### src/rtl/mips_regfile_mp_if.sv
// Bus bundle for mips_regfile_mp: read/write ports, link port, ALU B operand and status.
// The master side drives addresses, write data and control; the slave side returns data and status.
interface mips_regfile_mp_if #(
    parameter int DATA_W = 32,
    parameter int ADDR_W = 5,
    parameter int NUM_RD = 2,
    parameter int IMM_W  = 16
);
    logic [NUM_RD*ADDR_W-1:0] rd_addr;
    logic [NUM_RD*DATA_W-1:0] rd_data;
    logic                     we;
    logic [ADDR_W-1:0]        wa;
    logic [DATA_W-1:0]        wd;
    logic                     link_we;
    logic [DATA_W-1:0]        link_data;
    logic                     alu_src;
    logic [IMM_W-1:0]         imm;
    logic [DATA_W-1:0]        op_b;
    logic                     clr_req;
    logic                     ready;
    logic                     wr_drop;

    modport master (
        output rd_addr, we, wa, wd, link_we, link_data, alu_src, imm, clr_req,
        input  rd_data, op_b, ready, wr_drop
    );

    modport slave (
        input  rd_addr, we, wa, wd, link_we, link_data, alu_src, imm, clr_req,
        output rd_data, op_b, ready, wr_drop
    );
endinterface

### src/rtl/mips_regfile_mp.sv
// Multi-port MIPS register file with link port, hardwired r0, post-reset clear sweep and ALU B mux.
// Optional macro REGFILE_BYPASS_EN enables same-cycle write-to-read forwarding.
module mips_regfile_mp #(
    parameter int DATA_W   = 32,
    parameter int ADDR_W   = 5,
    parameter int NUM_RD   = 2,
    parameter int IMM_W    = 16,
    parameter int LINK_REG = 31
) (
    input logic              clk,
    input logic              rst,
    mips_regfile_mp_if.slave bus
);
    localparam int DEPTH = 2**ADDR_W;
    localparam logic [ADDR_W-1:0] LINK_ADDR = ADDR_W'(LINK_REG);
    localparam logic [ADDR_W-1:0] LAST_IDX  = ADDR_W'(DEPTH - 1);

    if (NUM_RD < 2 || NUM_RD > 4) begin : g_bad_num_rd
        $error("mips_regfile_mp: NUM_RD must be in 2..4");
    end
    if (LINK_REG >= DEPTH) begin : g_bad_link_reg
        $error("mips_regfile_mp: LINK_REG must be below DEPTH");
    end

    typedef enum logic {CLEAR, IDLE} state_t;

    state_t            state_q, state_d;
    logic [ADDR_W-1:0] idx_q, idx_d;
    logic              ready_q, ready_d;
    logic              wr_drop_q, wr_drop_d;

    // No reset on the array so it can map to plain RAM; the sweep zeroes it instead.
    logic [DATA_W-1:0] mem [DEPTH];

    logic gen_wr;
    logic link_wr;
    assign gen_wr  = (state_q == IDLE) && bus.we && (bus.wa != '0);
    assign link_wr = (state_q == IDLE) && bus.link_we && (LINK_ADDR != '0);

    always_comb begin
        state_d   = state_q;
        idx_d     = idx_q;
        ready_d   = ready_q;
        wr_drop_d = 1'b0;
        case (state_q)
            CLEAR: begin
                idx_d     = idx_q + ADDR_W'(1);
                wr_drop_d = (bus.we && (bus.wa != '0)) || bus.link_we;
                if (idx_q == LAST_IDX) begin
                    state_d = IDLE;
                    ready_d = 1'b1;
                end
            end
            IDLE: begin
                if (bus.clr_req) begin
                    state_d = CLEAR;
                    idx_d   = ADDR_W'(1);
                    ready_d = 1'b0;
                end
            end
            default: state_d = CLEAR;
        endcase
    end

    always_ff @(posedge clk) begin
        if (rst) begin
            state_q   <= CLEAR;
            idx_q     <= ADDR_W'(1);
            ready_q   <= 1'b0;
            wr_drop_q <= 1'b0;
        end else begin
            state_q   <= state_d;
            idx_q     <= idx_d;
            ready_q   <= ready_d;
            wr_drop_q <= wr_drop_d;
        end
    end

    // Link write comes second so it wins when both ports target LINK_REG.
    always_ff @(posedge clk) begin
        if (!rst) begin
            if (state_q == CLEAR) begin
                mem[idx_q] <= '0;
            end else begin
                if (gen_wr)  mem[bus.wa]   <= bus.wd;
                if (link_wr) mem[LINK_ADDR] <= bus.link_data;
            end
        end
    end

    logic [NUM_RD*DATA_W-1:0] rd_flat;

    for (genvar gi = 0; gi < NUM_RD; gi++) begin : g_rd
        logic [ADDR_W-1:0] addr;
        logic [DATA_W-1:0] val;
        assign addr = bus.rd_addr[gi*ADDR_W +: ADDR_W];
        always_comb begin
            val = mem[addr];
`ifdef REGFILE_BYPASS_EN
            if (link_wr && (addr == LINK_ADDR)) begin
                val = bus.link_data;
            end else if (gen_wr && (addr == bus.wa)) begin
                val = bus.wd;
            end
`endif
            if ((addr == '0) || (state_q == CLEAR)) begin
                val = '0;
            end
        end
        assign rd_flat[gi*DATA_W +: DATA_W] = val;
    end

    assign bus.rd_data = rd_flat;
    assign bus.op_b    = bus.alu_src ? {{(DATA_W-IMM_W){bus.imm[IMM_W-1]}}, bus.imm}
                                     : rd_flat[DATA_W +: DATA_W];
    assign bus.ready   = ready_q;
    assign bus.wr_drop = wr_drop_q;
endmodule

### src/flat_wrapper.sv
// flat-port wrapper written by rule: the top's interface ports become plain ports
module mips_regfile_mp_flat 
#(
    parameter int DATA_W   = 32,
    parameter int ADDR_W   = 5,
    parameter int NUM_RD   = 2,
    parameter int IMM_W    = 16,
    parameter int LINK_REG = 31
)
  (clk, rst, bus_rd_addr, bus_we, bus_wa, bus_wd, bus_link_we, bus_link_data, bus_alu_src, bus_imm, bus_clr_req, bus_rd_data, bus_op_b, bus_ready, bus_wr_drop);
  mips_regfile_mp_if #(.DATA_W(DATA_W), .ADDR_W(ADDR_W), .NUM_RD(NUM_RD), .IMM_W(IMM_W)) bus_i ();
  input logic clk;
  input logic rst;
  input wire logic [$bits(bus_i.rd_addr)-1:0] bus_rd_addr;
  input wire logic [$bits(bus_i.we)-1:0] bus_we;
  input wire logic [$bits(bus_i.wa)-1:0] bus_wa;
  input wire logic [$bits(bus_i.wd)-1:0] bus_wd;
  input wire logic [$bits(bus_i.link_we)-1:0] bus_link_we;
  input wire logic [$bits(bus_i.link_data)-1:0] bus_link_data;
  input wire logic [$bits(bus_i.alu_src)-1:0] bus_alu_src;
  input wire logic [$bits(bus_i.imm)-1:0] bus_imm;
  input wire logic [$bits(bus_i.clr_req)-1:0] bus_clr_req;
  output wire logic [$bits(bus_i.rd_data)-1:0] bus_rd_data;
  output wire logic [$bits(bus_i.op_b)-1:0] bus_op_b;
  output wire logic [$bits(bus_i.ready)-1:0] bus_ready;
  output wire logic [$bits(bus_i.wr_drop)-1:0] bus_wr_drop;
  assign bus_i.rd_addr = bus_rd_addr;
  assign bus_i.we = bus_we;
  assign bus_i.wa = bus_wa;
  assign bus_i.wd = bus_wd;
  assign bus_i.link_we = bus_link_we;
  assign bus_i.link_data = bus_link_data;
  assign bus_i.alu_src = bus_alu_src;
  assign bus_i.imm = bus_imm;
  assign bus_i.clr_req = bus_clr_req;
  assign bus_rd_data = bus_i.rd_data;
  assign bus_op_b = bus_i.op_b;
  assign bus_ready = bus_i.ready;
  assign bus_wr_drop = bus_i.wr_drop;
  mips_regfile_mp #(.DATA_W(DATA_W), .ADDR_W(ADDR_W), .NUM_RD(NUM_RD), .IMM_W(IMM_W), .LINK_REG(LINK_REG)) u_core (.clk(clk), .rst(rst), .bus(bus_i));
endmodule
### config.mk
export PLATFORM = asap7
export DESIGN_NAME = mips_regfile_mp_flat
export DESIGN_NICKNAME = d
export VERILOG_FILES = /design/src/rtl/mips_regfile_mp_if.sv /design/src/rtl/mips_regfile_mp.sv /design/src/flat_wrapper.sv
export SDC_FILE = /design/constraint.sdc
export NUM_CORES = 1
export LEC_CHECK = 0
export ABC_AREA = 1
export BUFFER_PORTS_ARGS = -buffer_cell BUFx2_ASAP7_75t_R
export CORE_ASPECT_RATIO = 0.5
export CORE_MARGIN = 1
export CORE_UTILIZATION = 35
export CORNER = WC
export CTS_BUF_LIST = BUFx8_ASAP7_75t_R
export DETAILED_ROUTE_END_ITERATION = 8
export HOLD_SLACK_MARGIN = 8.0
export PLACE_DENSITY = 0.52
export SYNTH_ARGS = -nofsm -noshare
export SYNTH_HDL_FRONTEND = slang
export SYNTH_SLANG_ARGS = --single-unit
### constraint.sdc
# times in ps, capacitances in fF
create_clock -name clk -period 1020 [get_ports clk]
set_input_delay 102 -clock clk [delete_from_list [all_inputs] [get_ports clk]]
set_output_delay 102 -clock clk [all_outputs]
set_load 0.5 [all_outputs]
* After elaboration in Yosys (flattened, before gate mapping)
Memory sizes are Yosys's and may differ from the RTL's.
Index checks and enable logic that the tools add are counted.
** Word-level totals
- Bits in registers :: 8
- Memory bits (writable) :: 1024
- Input port bits :: 101
- Output and inout port bits :: 98
- Word-level logic and storage cells :: 48
- Memories kept :: 1
** Operators by class
- $add $sub $neg :: 1
- Equality and inequality tests :: 3
- Multiplexer cells :: 25
- Bitwise operators :: 1
- Reductions and logical operators :: 13
** Memory list
- u_core.mem :: depth 32, bits a word 32, read ports 2, clocked after memory_dff 0, wr ports 2, RTL line mips_regfile_mp.sv:33 : logic [DATA_W-1:0] mem [DEPTH];
** Operators by type and width (number)
- 2-to-1 mux 32 bit :: 4
- OR reduction 32 bit :: 1
- 2-to-1 mux 1 bit :: 16
- logical NOT 5 bit :: 2
- 2-to-1 mux 5 bit :: 2
- one-hot mux 5 bit (2 select lines) :: 1
- adder 5 x 1 -> 5 bit (second input constant) :: 1
- equality test 5 bit (second input constant) :: 1
- nonzero test 5 bit :: 1
- logical AND 1 bit :: 4
- one-hot mux 1 bit (2 select lines) :: 2
- logical OR 1 bit :: 3
- != test 2 x 1 -> 1 bit (second input constant) :: 1
- != test 2 bit (second input constant) :: 1
- AND reduction 2 bit :: 1
- OR reduction 2 bit :: 1
- NOT 1 bit :: 1

* Longest topological paths before layout
Gate-level depths: netlist of the first run.
- Depth after elaboration :: 8
- Gate-level depth with buffers :: 12
- Depth with buffers taken out :: 9

* Least setup slack after synthesis of the first run
No wires, ideal clock.
- Path kind :: in2out
- From :: in bus_rd_addr[5]
- To :: out bus_op_b[11]
- Arrival time :: 481.1 ps
- Data required time :: 918.0 ps
- Path slack :: 436.9 ps
- Stages :: 11
- Path buffers :: 4
- Cells stage by stage :: BUFx2 > INVx1 > BUFx2 > BUFx2 > BUFx2 > OAI21x1 > AOI21x1 > OAI21x1 > AOI21x1 > OAI21x1 > AOI21x1
** On the way
- Cells in the longest elaborated chain, start to end :: 4
- Elaborated cells on any way between the ends :: 5
** Ends and longest elaborated chain
- from (decl) :: RTL line flat_wrapper.sv:14 : input wire logic [$bits(bus_i.rd_addr)-1:0] bus_rd_addr;
- branches (longest 2 deep; another with memory (32 x 32 bit))
- 2-to-1 mux 32 bit (*) :: RTL line mips_regfile_mp.sv:106 : if ((addr == '0) || (state_q == CLEAR)) begin
- 2-to-1 mux 32 bit (*) :: RTL line mips_regfile_mp.sv:114 : assign bus.op_b = bus.alu_src ? {{(DATA_W-IMM_W){bus.imm[IMM_W-1]}}, bus.imm}
- to (decl) :: RTL line flat_wrapper.sv:24 : output wire logic [$bits(bus_i.op_b)-1:0] bus_op_b;
Every way passes the cells marked *.

* Worst setup path in the final report of the first run
- From :: in bus_rd_addr[5]
- To :: out bus_op_b[30]
The elaborated chain is that of the path after synthesis.

==> impl_metrics.yaml, run 1 <==
die:
  die_w_microns: 77.2
  core_sq_um: 2800
  start_util_pct: 35.3
  ios: 199
  die_area_sq_um: 3060
  fp-row-count: 138
  die_y_microns: 39.6
routing:
  drc: 0
  ant_nets: 0
  first_pass_iters: 6
  wl_per_cell_microns: 3.82
  drt_wl_total_microns: 33400
  drt-initial-drc-count: 1062
  vias: 79900
  viasPerCell: 9.13
logic_synthesis:
  synth_xor_area_share_pct: 0
  yosys.area_share.simple_pct: 7.79
  syn_nets: 8442
  synth_compound_area_share_pct: 50.4
  synth_area_leader_cell: "OAI21x1"
  syn_area_sq_um: 990
  ys_warn_count: 1
  synth_top_area_share_pct: 31.0
  synthAdderAreaFrac_pct: 0
  syn_avg_cell_area_sq_um: 0.119
  ys_types: 26
  syn_inst: 8341
  synth-seq-cells: 1032
  synth_comb_area_leader: "compound AO/OA/AOI/OAI gates"
  ys_top_cells_by_area: "OAI21x1 31%, DFFHQNx1 30%, OA21x2 6.7%"
  yosysSeqAreaShare_pct: 30.4
cts:
  cts_resized: 0
  clock_path_buffers: 4
  cts_tree: "done"
  cts_setup_buffers: 0
  cts_max_level: 4
  path_clk_slew_ps: 23
  hold_buffers: 51
  cts_buffers: 143
  cts.sinks: 1032
  clockRootBuffer: "BUFx8"
  worstSkewPairLatency_ps: 173
power_and_ir_drop:
  p_leak_nw: 12500
  ir_drop_mv: 0.844
  power.density_nw_per_um2: 2080
critical_path:
  path_max_fanout: 43
  start_kind: "primary input"
  critPathCaptureType: "output port"
  crit_end: "bus_op_b[30]"
  r2r_slack_ps: 257
  cp.arrival_ps: 762
  cp.required_ps: 918
  r2r-end: "u_core.mem[12][25]"
  r2r_start: "u_core.state_q"
  reg2reg_depth: 8
  worstSetupPathType: "in2out"
  cp-startpoint: "bus_rd_addr[5]"
sta:
  rsz0062_at_grt: "false"
  slew_headroom_pct: 9.43
  clock.fmax_ghz: 1.16
  hold_viol: 0
  fin_crit_sh_pct: 84.7
  drv_slew: 0
  setup_viol: 0
  setup_tns_ps: 0
  fin_ws_ps: 156
  worst_slew_pin_slew_ps: 290
  fin_skew_ps: 14.7
  fin_crit_ps: 864
grt:
  grt_max_degree: 71
  grt_pass1_wl_microns: 46300
  grt-ovfl-total: 0
  grt_pass1_vias: 66600
  gr-usage-all-layers_pct: 12.7
hold_path:
  worstHoldPathType: "in2reg"
cells_and_area:
  synthToLayoutAreaGrowth_pct: 3.04
  drive_above_1_share_pct: 18.9
  diodes: 0
  fin_nets: 8278
placement:
  gp_congestion: 0.581
  hpwlAfterDp_microns: 21000
  pre_cts_ws_ps: 183
  io_buffers: 198
outcome:
  status: "finished, final reports clean"
job:
  maxCapViolCount: 0
## Yosys cell counts (all sizes together)
cell and number:
OAI21 2628, INV 1070, DFFHQN 1032, BUF 852, OA21 652, AO21 639
AOI21 536, NAND2 427, NOR2 128, AND2 121, AND3 121, OR3 63
AO32 52, AOI211 7, NAND3 5, NOR3 3, OA211 3, AND4 2
## registers in the layout, indices dropped and copies added, names as in the netlist
name                count
u_core.bus.ready        1
u_core.mem           1024
u_core.idx_q            5
u_core.state_q          1
u_core.bus.wr_drop      1
## per-layer routing
metal | GRT usage [%] | up-vias | wire, microns
M1 | - | 27700 | -
M2 | 32.6 | 46400 | 13900
M3 | 23.6 | 5295 | 14900
M4 | 4.40 | 486 | 4130
M5 | 1.39 | 0 | 529
M6 | 0 | 0 | 0
M7 | 0 | - | 0
## cells by family after synthesis
family          Yosys count
compound gates         4517
buf+inv                1922
flops                  1032
simple gates            870
## how the worst min path moves through the flow
stage	startpoint	end	slack [ps]	cells after the start
6_report	bus_wd[2]	u_core.mem[28][2]	32	4
5_1_grt	bus_wd[24]	u_core.mem[30][24]	19	4
4_1_cts	bus_wd[18]	u_core.mem[29][18]	10	4
3_5_place_dp	u_core.mem[30][9]	u_core.mem[30][9]	77	1
3_3_place_gp	u_core.mem[30][0]	u_core.mem[30][0]	77	1
2_1_floorplan	u_core.mem[30][9]	u_core.mem[30][9]	74	1
## layout by cell type (no fill, tap or decap), types with 43 or more instances in the layout
| cell type | n |
|---|---|
| AND2x2 | 121 |
| AND3x1 | 121 |
| AO21x1 | 639 |
| AO32x1 | 52 |
| AOI21x1 | 536 |
| BUFx2 | 337 |
| BUFx3 | 78 |
| BUFx5 | 78 |
| BUFx6f | 43 |
| BUFx8 | 174 |
| DFFHQNx1 | 1032 |
| INVx1 | 1069 |
| NAND2x1 | 422 |
| NOR2x1 | 124 |
| OA21x2 | 652 |
| OAI21x1 | 2628 |
| OR3x1 | 63 |
## final cells by class
type                            instances  area [sq um]
Fill cell                           14200          1780
Multi-Input combinational cell       5387           576
Sequential cell                      1032           301
Inverter                             1070          48.2
Timing Repair Buffer                  543          47.9
Clock buffer                          169          29.6
Tap cell                              486          14.2
Clock inverter                         61          2.86
## worst max-delay path, cell delays in order
cell and delay (ps):
BUFx8 53, INVx4 114, BUFx3 102, AOI21x1 30, OAI21x1 21, AOI21x1 30, OAI21x1 50, AOI21x1 45
OAI21x1 56, OAI21x1 35, BUFx2 45
## report_power, final
group | switching, mW | total, mW | internal [mW]
combinational | 0.222 | 0.347 | 0.116
sequential | 0.00168 | 0.952 | 0.947
clock | 0.372 | 0.819 | 0.447
## per-stage QoR
stage	cell area (sq um)	util (%)	hold WS, ps	std cells	power (mW)
final	1020	36.4	31.8	8748	2.12
after global routing	1020	36.4	19.0	8748	2.17
after CTS	1020	36.4	10.4	8748	2.12
after detailed placement	984	35.1	77.4	8467	1.32
after global placement	984	35.1	76.7	8467	1.32
after floorplan	990	-	74.3	8341	1.26
Note: power is estimated with default switching activity, not from simulation.
==> run 2: changes to the inputs <==
- ABC_AREA: 1 -> 0
- PLACE_DENSITY: 0.52 -> 0.54
- clock period: 1020 -> 790 ps (I/O delays scaled with it)
==> run 2 against run 1 <==
Against the previous run:
- setup slack worse by 120 ps
- flip-flop and latch count stayed put
- synthesized cell count is 12% lower
- critical endpoint is now bus_op_b[3]
==> impl_metrics.yaml, run 2 <==
critical_path:
  cp.required_ps: 711
  critPathCaptureType: "output port"
  cp.arrival_ps: 677
  start_kind: "primary input"
  worstSetupPathType: "in2out"
  path_max_fanout: 27
cts:
  cts.sinks: 1032
  clock_path_buffers: 4
  cts_max_level: 4
  clockRootBuffer: "BUFx8"
  worstSkewPairLatency_ps: 168
  cts_buffers: 138
  cts_tree: "done"
  path_clk_slew_ps: 25
grt:
  grt-ovfl-total: 0
  grt_pass1_vias: 57900
  grt_max_degree: 82
  gr-usage-all-layers_pct: 11.9
  grt_pass1_wl_microns: 38700
sta:
  fin_crit_ps: 756
  clock.fmax_ghz: 1.32
  slew_headroom_pct: 20.3
  setup_tns_ps: 0
  fin_skew_ps: 10.4
  hold_viol: 0
  fin_ws_ps: 33.8
  fin_crit_sh_pct: 95.7
  drv_slew: 0
  setup_viol: 0
  rsz0062_at_grt: "false"
  worst_slew_pin_slew_ps: 255
routing:
  first_pass_iters: 5
  drc: 0
  top_layer_used: "M6"
  viasPerCell: 8.81
  drt-initial-drc-count: 1615
  route.m4.wl_microns: 3140
  vias: 70000
  wl_m3_microns: 12800
  wl_per_cell_microns: 3.52
  route.layer.m2.wl_microns: 11400
  drt_wl_total_microns: 27900
  ant_nets: 0
power_and_ir_drop:
  ir_drop_mv: 1.45
  swShare_pct: 27.4
  p_sw_uw: 998
  combPwrFrac_pct: 23.5
  p_seq_share_pct: 48.1
  clockPowerShare_pct: 28.3
  p_int_mw: 2.64
  power.density_nw_per_um2: 3960
  p_leak_nw: 11600
logic_synthesis:
  yosys.area_share.simple_pct: 26.8
  synth_compound_area_share_pct: 29.3
  yosysSeqAreaShare_pct: 34.4
  synth_comb_area_leader: "compound AO/OA/AOI/OAI gates"
  synthAdderAreaFrac_pct: 0
  syn_inst: 7360
  ys_types: 37
  synth_ff_type: "DFFHQNx1"
  synth_most_common_cell: "NAND2x1"
  syn_avg_cell_area_sq_um: 0.119
  ys_warn_count: 1
  syn_nets: 7461
  synth_xor_area_share_pct: 0.0183
  yosys-top-cells-count: "1977 x NAND2x1, 1195 x OA21x2, 1032 x DFFHQNx1"
  synth_top_area_share_pct: 34.4
  async_flop_share_pct: 0
  synth-seq-cells: 1032
  synth_area_leader_cell: "DFFHQNx1"
  ys_top_cells_by_area: "DFFHQNx1 34%, NAND2x1 20%, OA21x2 14%"
  syn_area_sq_um: 875
cells_and_area:
  final_util_pct: 37.1
  top_register: "u_core.mem"
  drive_above_1_share_pct: 40.9
  reg_top3: "u_core.mem x1024, u_core.idx_q x5"
  synthToLayoutAreaGrowth_pct: 5.31
  fin_nets: 7571
  fin_cells: 7946
  mostFrequentLayoutCells: "1977 x NAND2x1, 1195 x OA21x2, 1032 x DFFHQNx1, 916 x OA211x2, 623 x INVx1"
  diodes: 0
  layout_commonest_cell: "NAND2x1"
  fin_area_sq_um: 922
  largest_register_ffs: 1024
die:
  ios: 199
  fp-row-count: 130
  die_w_microns: 72.7
  die_area_sq_um: 2720
  start_util_pct: 35.3
  die_y_microns: 37.4
  core_sq_um: 2480
placement:
  io_buffers: 198
  placedCellCount: 7527
  placedInstanceArea_sq_um: 876
  pre_cts_ws_ps: 90.2
  hpwlAfterDp_microns: 18500
  gp_congestion: 0.580
hold_path:
  worstHoldPathType: "in2reg"
job:
  maxCapViolCount: 0
outcome:
  status: "finished, final reports clean"
==> run 2: cell types whose count changed after synthesis, moves of 34 or more <==
| cell | previous run | this run |
|---|---|---|
| AND2x2 | 121 | 62 |
| AO21x1 | 639 | 168 |
| AOI21x1 | 536 | 5 |
| BUFx2 | 670 | 570 |
| INVx1 | 1033 | 584 |
| INVx2 | 35 | 1 |
| NAND2x1 | 425 | 1977 |
| OA211x2 | 3 | 916 |
| OA21x2 | 652 | 1195 |
| OAI21x1 | 2628 | 28 |
| OR3x1 | 63 | 160 |
| OR4x1 | 0 | 98 |
| OR5x1 | 0 | 63 |
==> run 2: path summary, 6_finish.rpt <==
| path | startpoint | endpoint | slack [ps] | depth (start not counted) |
|---|---|---|---|---|
| max reg2reg | u_core.state_q | u_core.mem[31][16] | 73 | 9 |
| min | bus_clr_req | u_core.idx_q[4] | 27 | 5 |
| max | bus_rd_addr[5] | bus_op_b[3] | 34 | 10 |
| min reg2reg | u_core.mem[0][7] | u_core.mem[0][7] | 81 | 1 |
==> run 2: timing repair <==
item	CTS	global route
cloned	0	0
gates resized for setup	1	1
setup endpoints to repair	1	10
setup buffers	0	0
endpoints found under the hold margin	139	0
hold buffers	195	0
==> run 2: cells by family after synthesis <==
group | Yosys count
buffers and inverters | 1321
and+or+nand+nor | 2626
xor gates and xnor gates | 1
DFF | 1032
AOI/OAI and AO/OA | 2380
==> run 2: cell type report <==
class | instances | area [sq um]
fillers | 12300 | 1560
multi-input cells | 5007 | 491
flip-flops and latches | 1032 | 301
repair buffers | 706 | 60.6
clock buffers | 167 | 29.2
inverters | 585 | 25.9
well taps | 392 | 11.4
clock inverters | 57 | 2.70
==> run 2: power groups by stage <==
stage          Sequential (mW)  Combinational, mW  Clock, mW
2_1_floorplan             1.77              0.751          0
3_3_place_gp              1.80              0.832          0
3_5_place_dp              1.79              0.837          0
4_1_cts                   1.76              0.852       1.04
5_1_grt                   1.77              0.899       1.09
6_report                  1.76              0.859       1.03
==> run 2: layer usage <==
metal | vias up | track usage [%]
M7 | - | 0
M6 | 0 | 0
M5 | 4 | 1.70
M4 | 547 | 3.97
M3 | 4179 | 23.0
M2 | 40100 | 29.3
M1 | 25200 | -
==> run 2: metrics by stage <==
step | hold WS [ps] | power [mW]
6_report | 27.2 | 3.65
5_1_grt | 11.1 | 3.75
4_1_cts | 8.29 | 3.65
3_5_place_dp | 80.4 | 2.63
3_3_place_gp | 80.4 | 2.63
2_1_floorplan | 78.3 | 2.52
==> run 2: worst max-delay path, stage by stage <==
cell and delay [ps]:
BUFx8 38, BUFx6f 78, BUFx3 84, NAND2x1 23
OA211x2 57, OA21x2 40, OR5x1 79, AND4x1 53
AO21x1 42, BUFx2 30
==> run 3: changes to the inputs <==
- GPL_TIMING_DRIVEN: default -> 0
- REMOVE_ABC_BUFFERS: default -> 1
==> run 3 against run 2 <==
Against the previous run:
- the run now ends with setup timing unresolved
- cell count grew 1.6%
- first-iteration DRC count grew 4.3%
- combinational power grew 6.9%
- clock-buffer cell count shrank 3
- non-clock buffer count grew 129
- die area is the same
- critical endpoint is now bus_rd_data[25]
- worst hold slack lost 3.3 ps
- highest routed layer is now M5
==> impl_metrics.yaml, run 3 (same netlist as run 2, synthesis figures left out) <==
grt:
  grt-ovfl-total: 0
  grt_pass1_wl_microns: 38200
  grt_pass1_vias: 58100
  gr-usage-all-layers_pct: 11.8
  grt_max_degree: 74
critical_path:
  reg2reg_depth: 13
  cp.arrival_ps: 718
  path_max_fanout: 64
  crit_end: "bus_rd_data[25]"
  start_kind: "primary input"
  r2r_slack_ps: 19
  critPathMostFrequentCell: "BUFx24"
  worstSetupPathType: "in2out"
  cp-startpoint: "bus_rd_addr[0]"
  critPathCaptureType: "output port"
  r2r_start: "u_core.state_q"
  r2r-end: "u_core.mem[13][9]"
  worstPathCellList: "BUFx16f -> BUFx24 -> BUFx24 -> BUFx24 -> OA211x2 -> OR3x1 -> AND3x1 -> OR4x1 -> AND3x1 -> BUFx2"
  cp_slowest_stage_delay_ps: 72
  cp.required_ps: 711
  slowest_stage: "BUFx24"
sta:
  setup_tns_ps: -21.9
  slew_headroom_pct: 22.6
  fin_crit_sh_pct: 101
  clock.fmax_ghz: 1.25
  fin_crit_ps: 797
  fin_skew_ps: 12.6
  fin_ws_ps: -6.93
  drv_slew: 0
  hold_viol: 0
  setup_viol: 5
  worst_slew_pin_slew_ps: 248
die:
  ios: 199
  die_w_microns: 72.7
  die_y_microns: 37.4
  core_sq_um: 2480
  start_util_pct: 35.3
  fp-row-count: 130
  die_area_sq_um: 2720
routing:
  top_layer_used: "M5"
  vias: 71300
  route.layer.m2.wl_microns: 11000
  wl_per_cell_microns: 3.52
  ant_nets: 0
  drt-initial-drc-count: 1685
  route.m4.wl_microns: 2620
  viasPerCell: 8.83
  first_pass_iters: 4
  drc: 0
  wl_m3_microns: 14100
  drt_wl_total_microns: 28400
cells_and_area:
  drive_above_1_share_pct: 42.1
  mostFrequentLayoutCells: "1977 x NAND2x1, 1195 x OA21x2, 1031 x DFFHQNx1, 916 x OA211x2, 624 x INVx1"
  reg_top3: "u_core.mem x1024, u_core.idx_q x5"
  fin_nets: 7697
  layout_commonest_cell: "NAND2x1"
  fill_cells: 12000
  largest_register_ffs: 1024
  diodes: 0
  top_register: "u_core.mem"
  synthToLayoutAreaGrowth_pct: 12.5
placement:
  pre_cts_ws_ps: -220
  hpwlAfterDp_microns: 18200
  gp_congestion: 0.543
  io_buffers: 198
cts:
  path_clk_slew_ps: 22
  cts_max_level: 4
  cts_buffers: 134
  cts_tree: "done"
  cts.sinks: 1032
  worstSkewPairLatency_ps: 154
  clockRootBuffer: "BUFx8"
  clock_path_buffers: 3
outcome:
  failed_checks: "setup timing"
  status: "finished, violations left"
hold_path:
  worstHoldPathType: "in2reg"
power_and_ir_drop:
  ir_drop_mv: 1.53
  p_leak_nw: 13500
  power.density_nw_per_um2: 3740
job:
  maxCapViolCount: 0
## run 3: changes by cell type in the layout (fill, tap and decap cells not counted), sizes merged
cell     previous run  this run
CKINVDC             0         2
INV               642       638
BUF               873       999
## run 3: through the flow
stage / utilization, % / cells / power [mW] / hold slack [ps] / instance area, sq um
2_1_floorplan: - / 6624 / 2.47 / 70.3 / 818
3_3_place_gp: 34.0 / 7214 / 2.77 / 80.8 / 843
3_5_place_dp: 37.2 / 7619 / 2.66 / 79.6 / 923
4_1_cts: 39.4 / 8030 / 3.67 / 8.44 / 977
5_1_grt: 39.7 / 8070 / 3.78 / 8.82 / 984
6_report: 39.7 / 8070 / 3.68 / 23.9 / 984
## run 3: final cells by class
type	count	area, sq um	area share (%)
clock buffers	164	28.7	2.91
clock inverters	54	2.49	0.253
inverters	585	26.7	2.71
multi-input cells	5007	492	49.9
flip-flops and latches	1032	301	30.6
well taps	392	11.4	1.16
repair buffers	835	122	12.4
repair inverters	1	0.117	0.0118
## run 3: report_power, final
group,total [mW],switching (mW),internal (mW)
Sequential,1.75,0.191,1.56
Clock,1.01,0.456,0.558
Combinational,0.918,0.350,0.559
## run 3: worst min path at each step
stage	startpoint	to	depth (start not counted)
finish	bus_wd[22]	u_core.mem[31][22]	5
global placement	u_core.mem[0][11]	u_core.mem[0][11]	1
floorplan	rst	u_core.bus.ready	1
CTS	bus_clr_req	u_core.state_q	4
global route	bus_link_data[7]	u_core.mem[31][7]	5
detailed placement	u_core.mem[0][12]	u_core.mem[0][12]	1
## run 3: timing repair
item / CTS / global route
pin swaps: 20 / 16
cloned: 33 / 21
endpoints found under the hold margin: 39 / 4
setup buffers: 15 / 20
hold buffers: 147 / 4
resized for setup: 58 / 19
endpoints found under the setup margin: 134 / 65
## run 3: worst max-delay path, delay by kind of cell
| kind | cells | cell delay [ps] |
|---|---|---|
| AND/OR/NAND/NOR | 4 | 193 |
| buffers and inverters | 5 | 284 |
| AO/OA/AOI/OAI | 1 | 62 |
## run 3: layer usage
layer  track usage (%)  vias up
M2                27.6    40700
M7                   0        -
M4                2.23      588
M1                   -    25400
M6                   0        0
M5                1.93        0
M3                25.1     4506
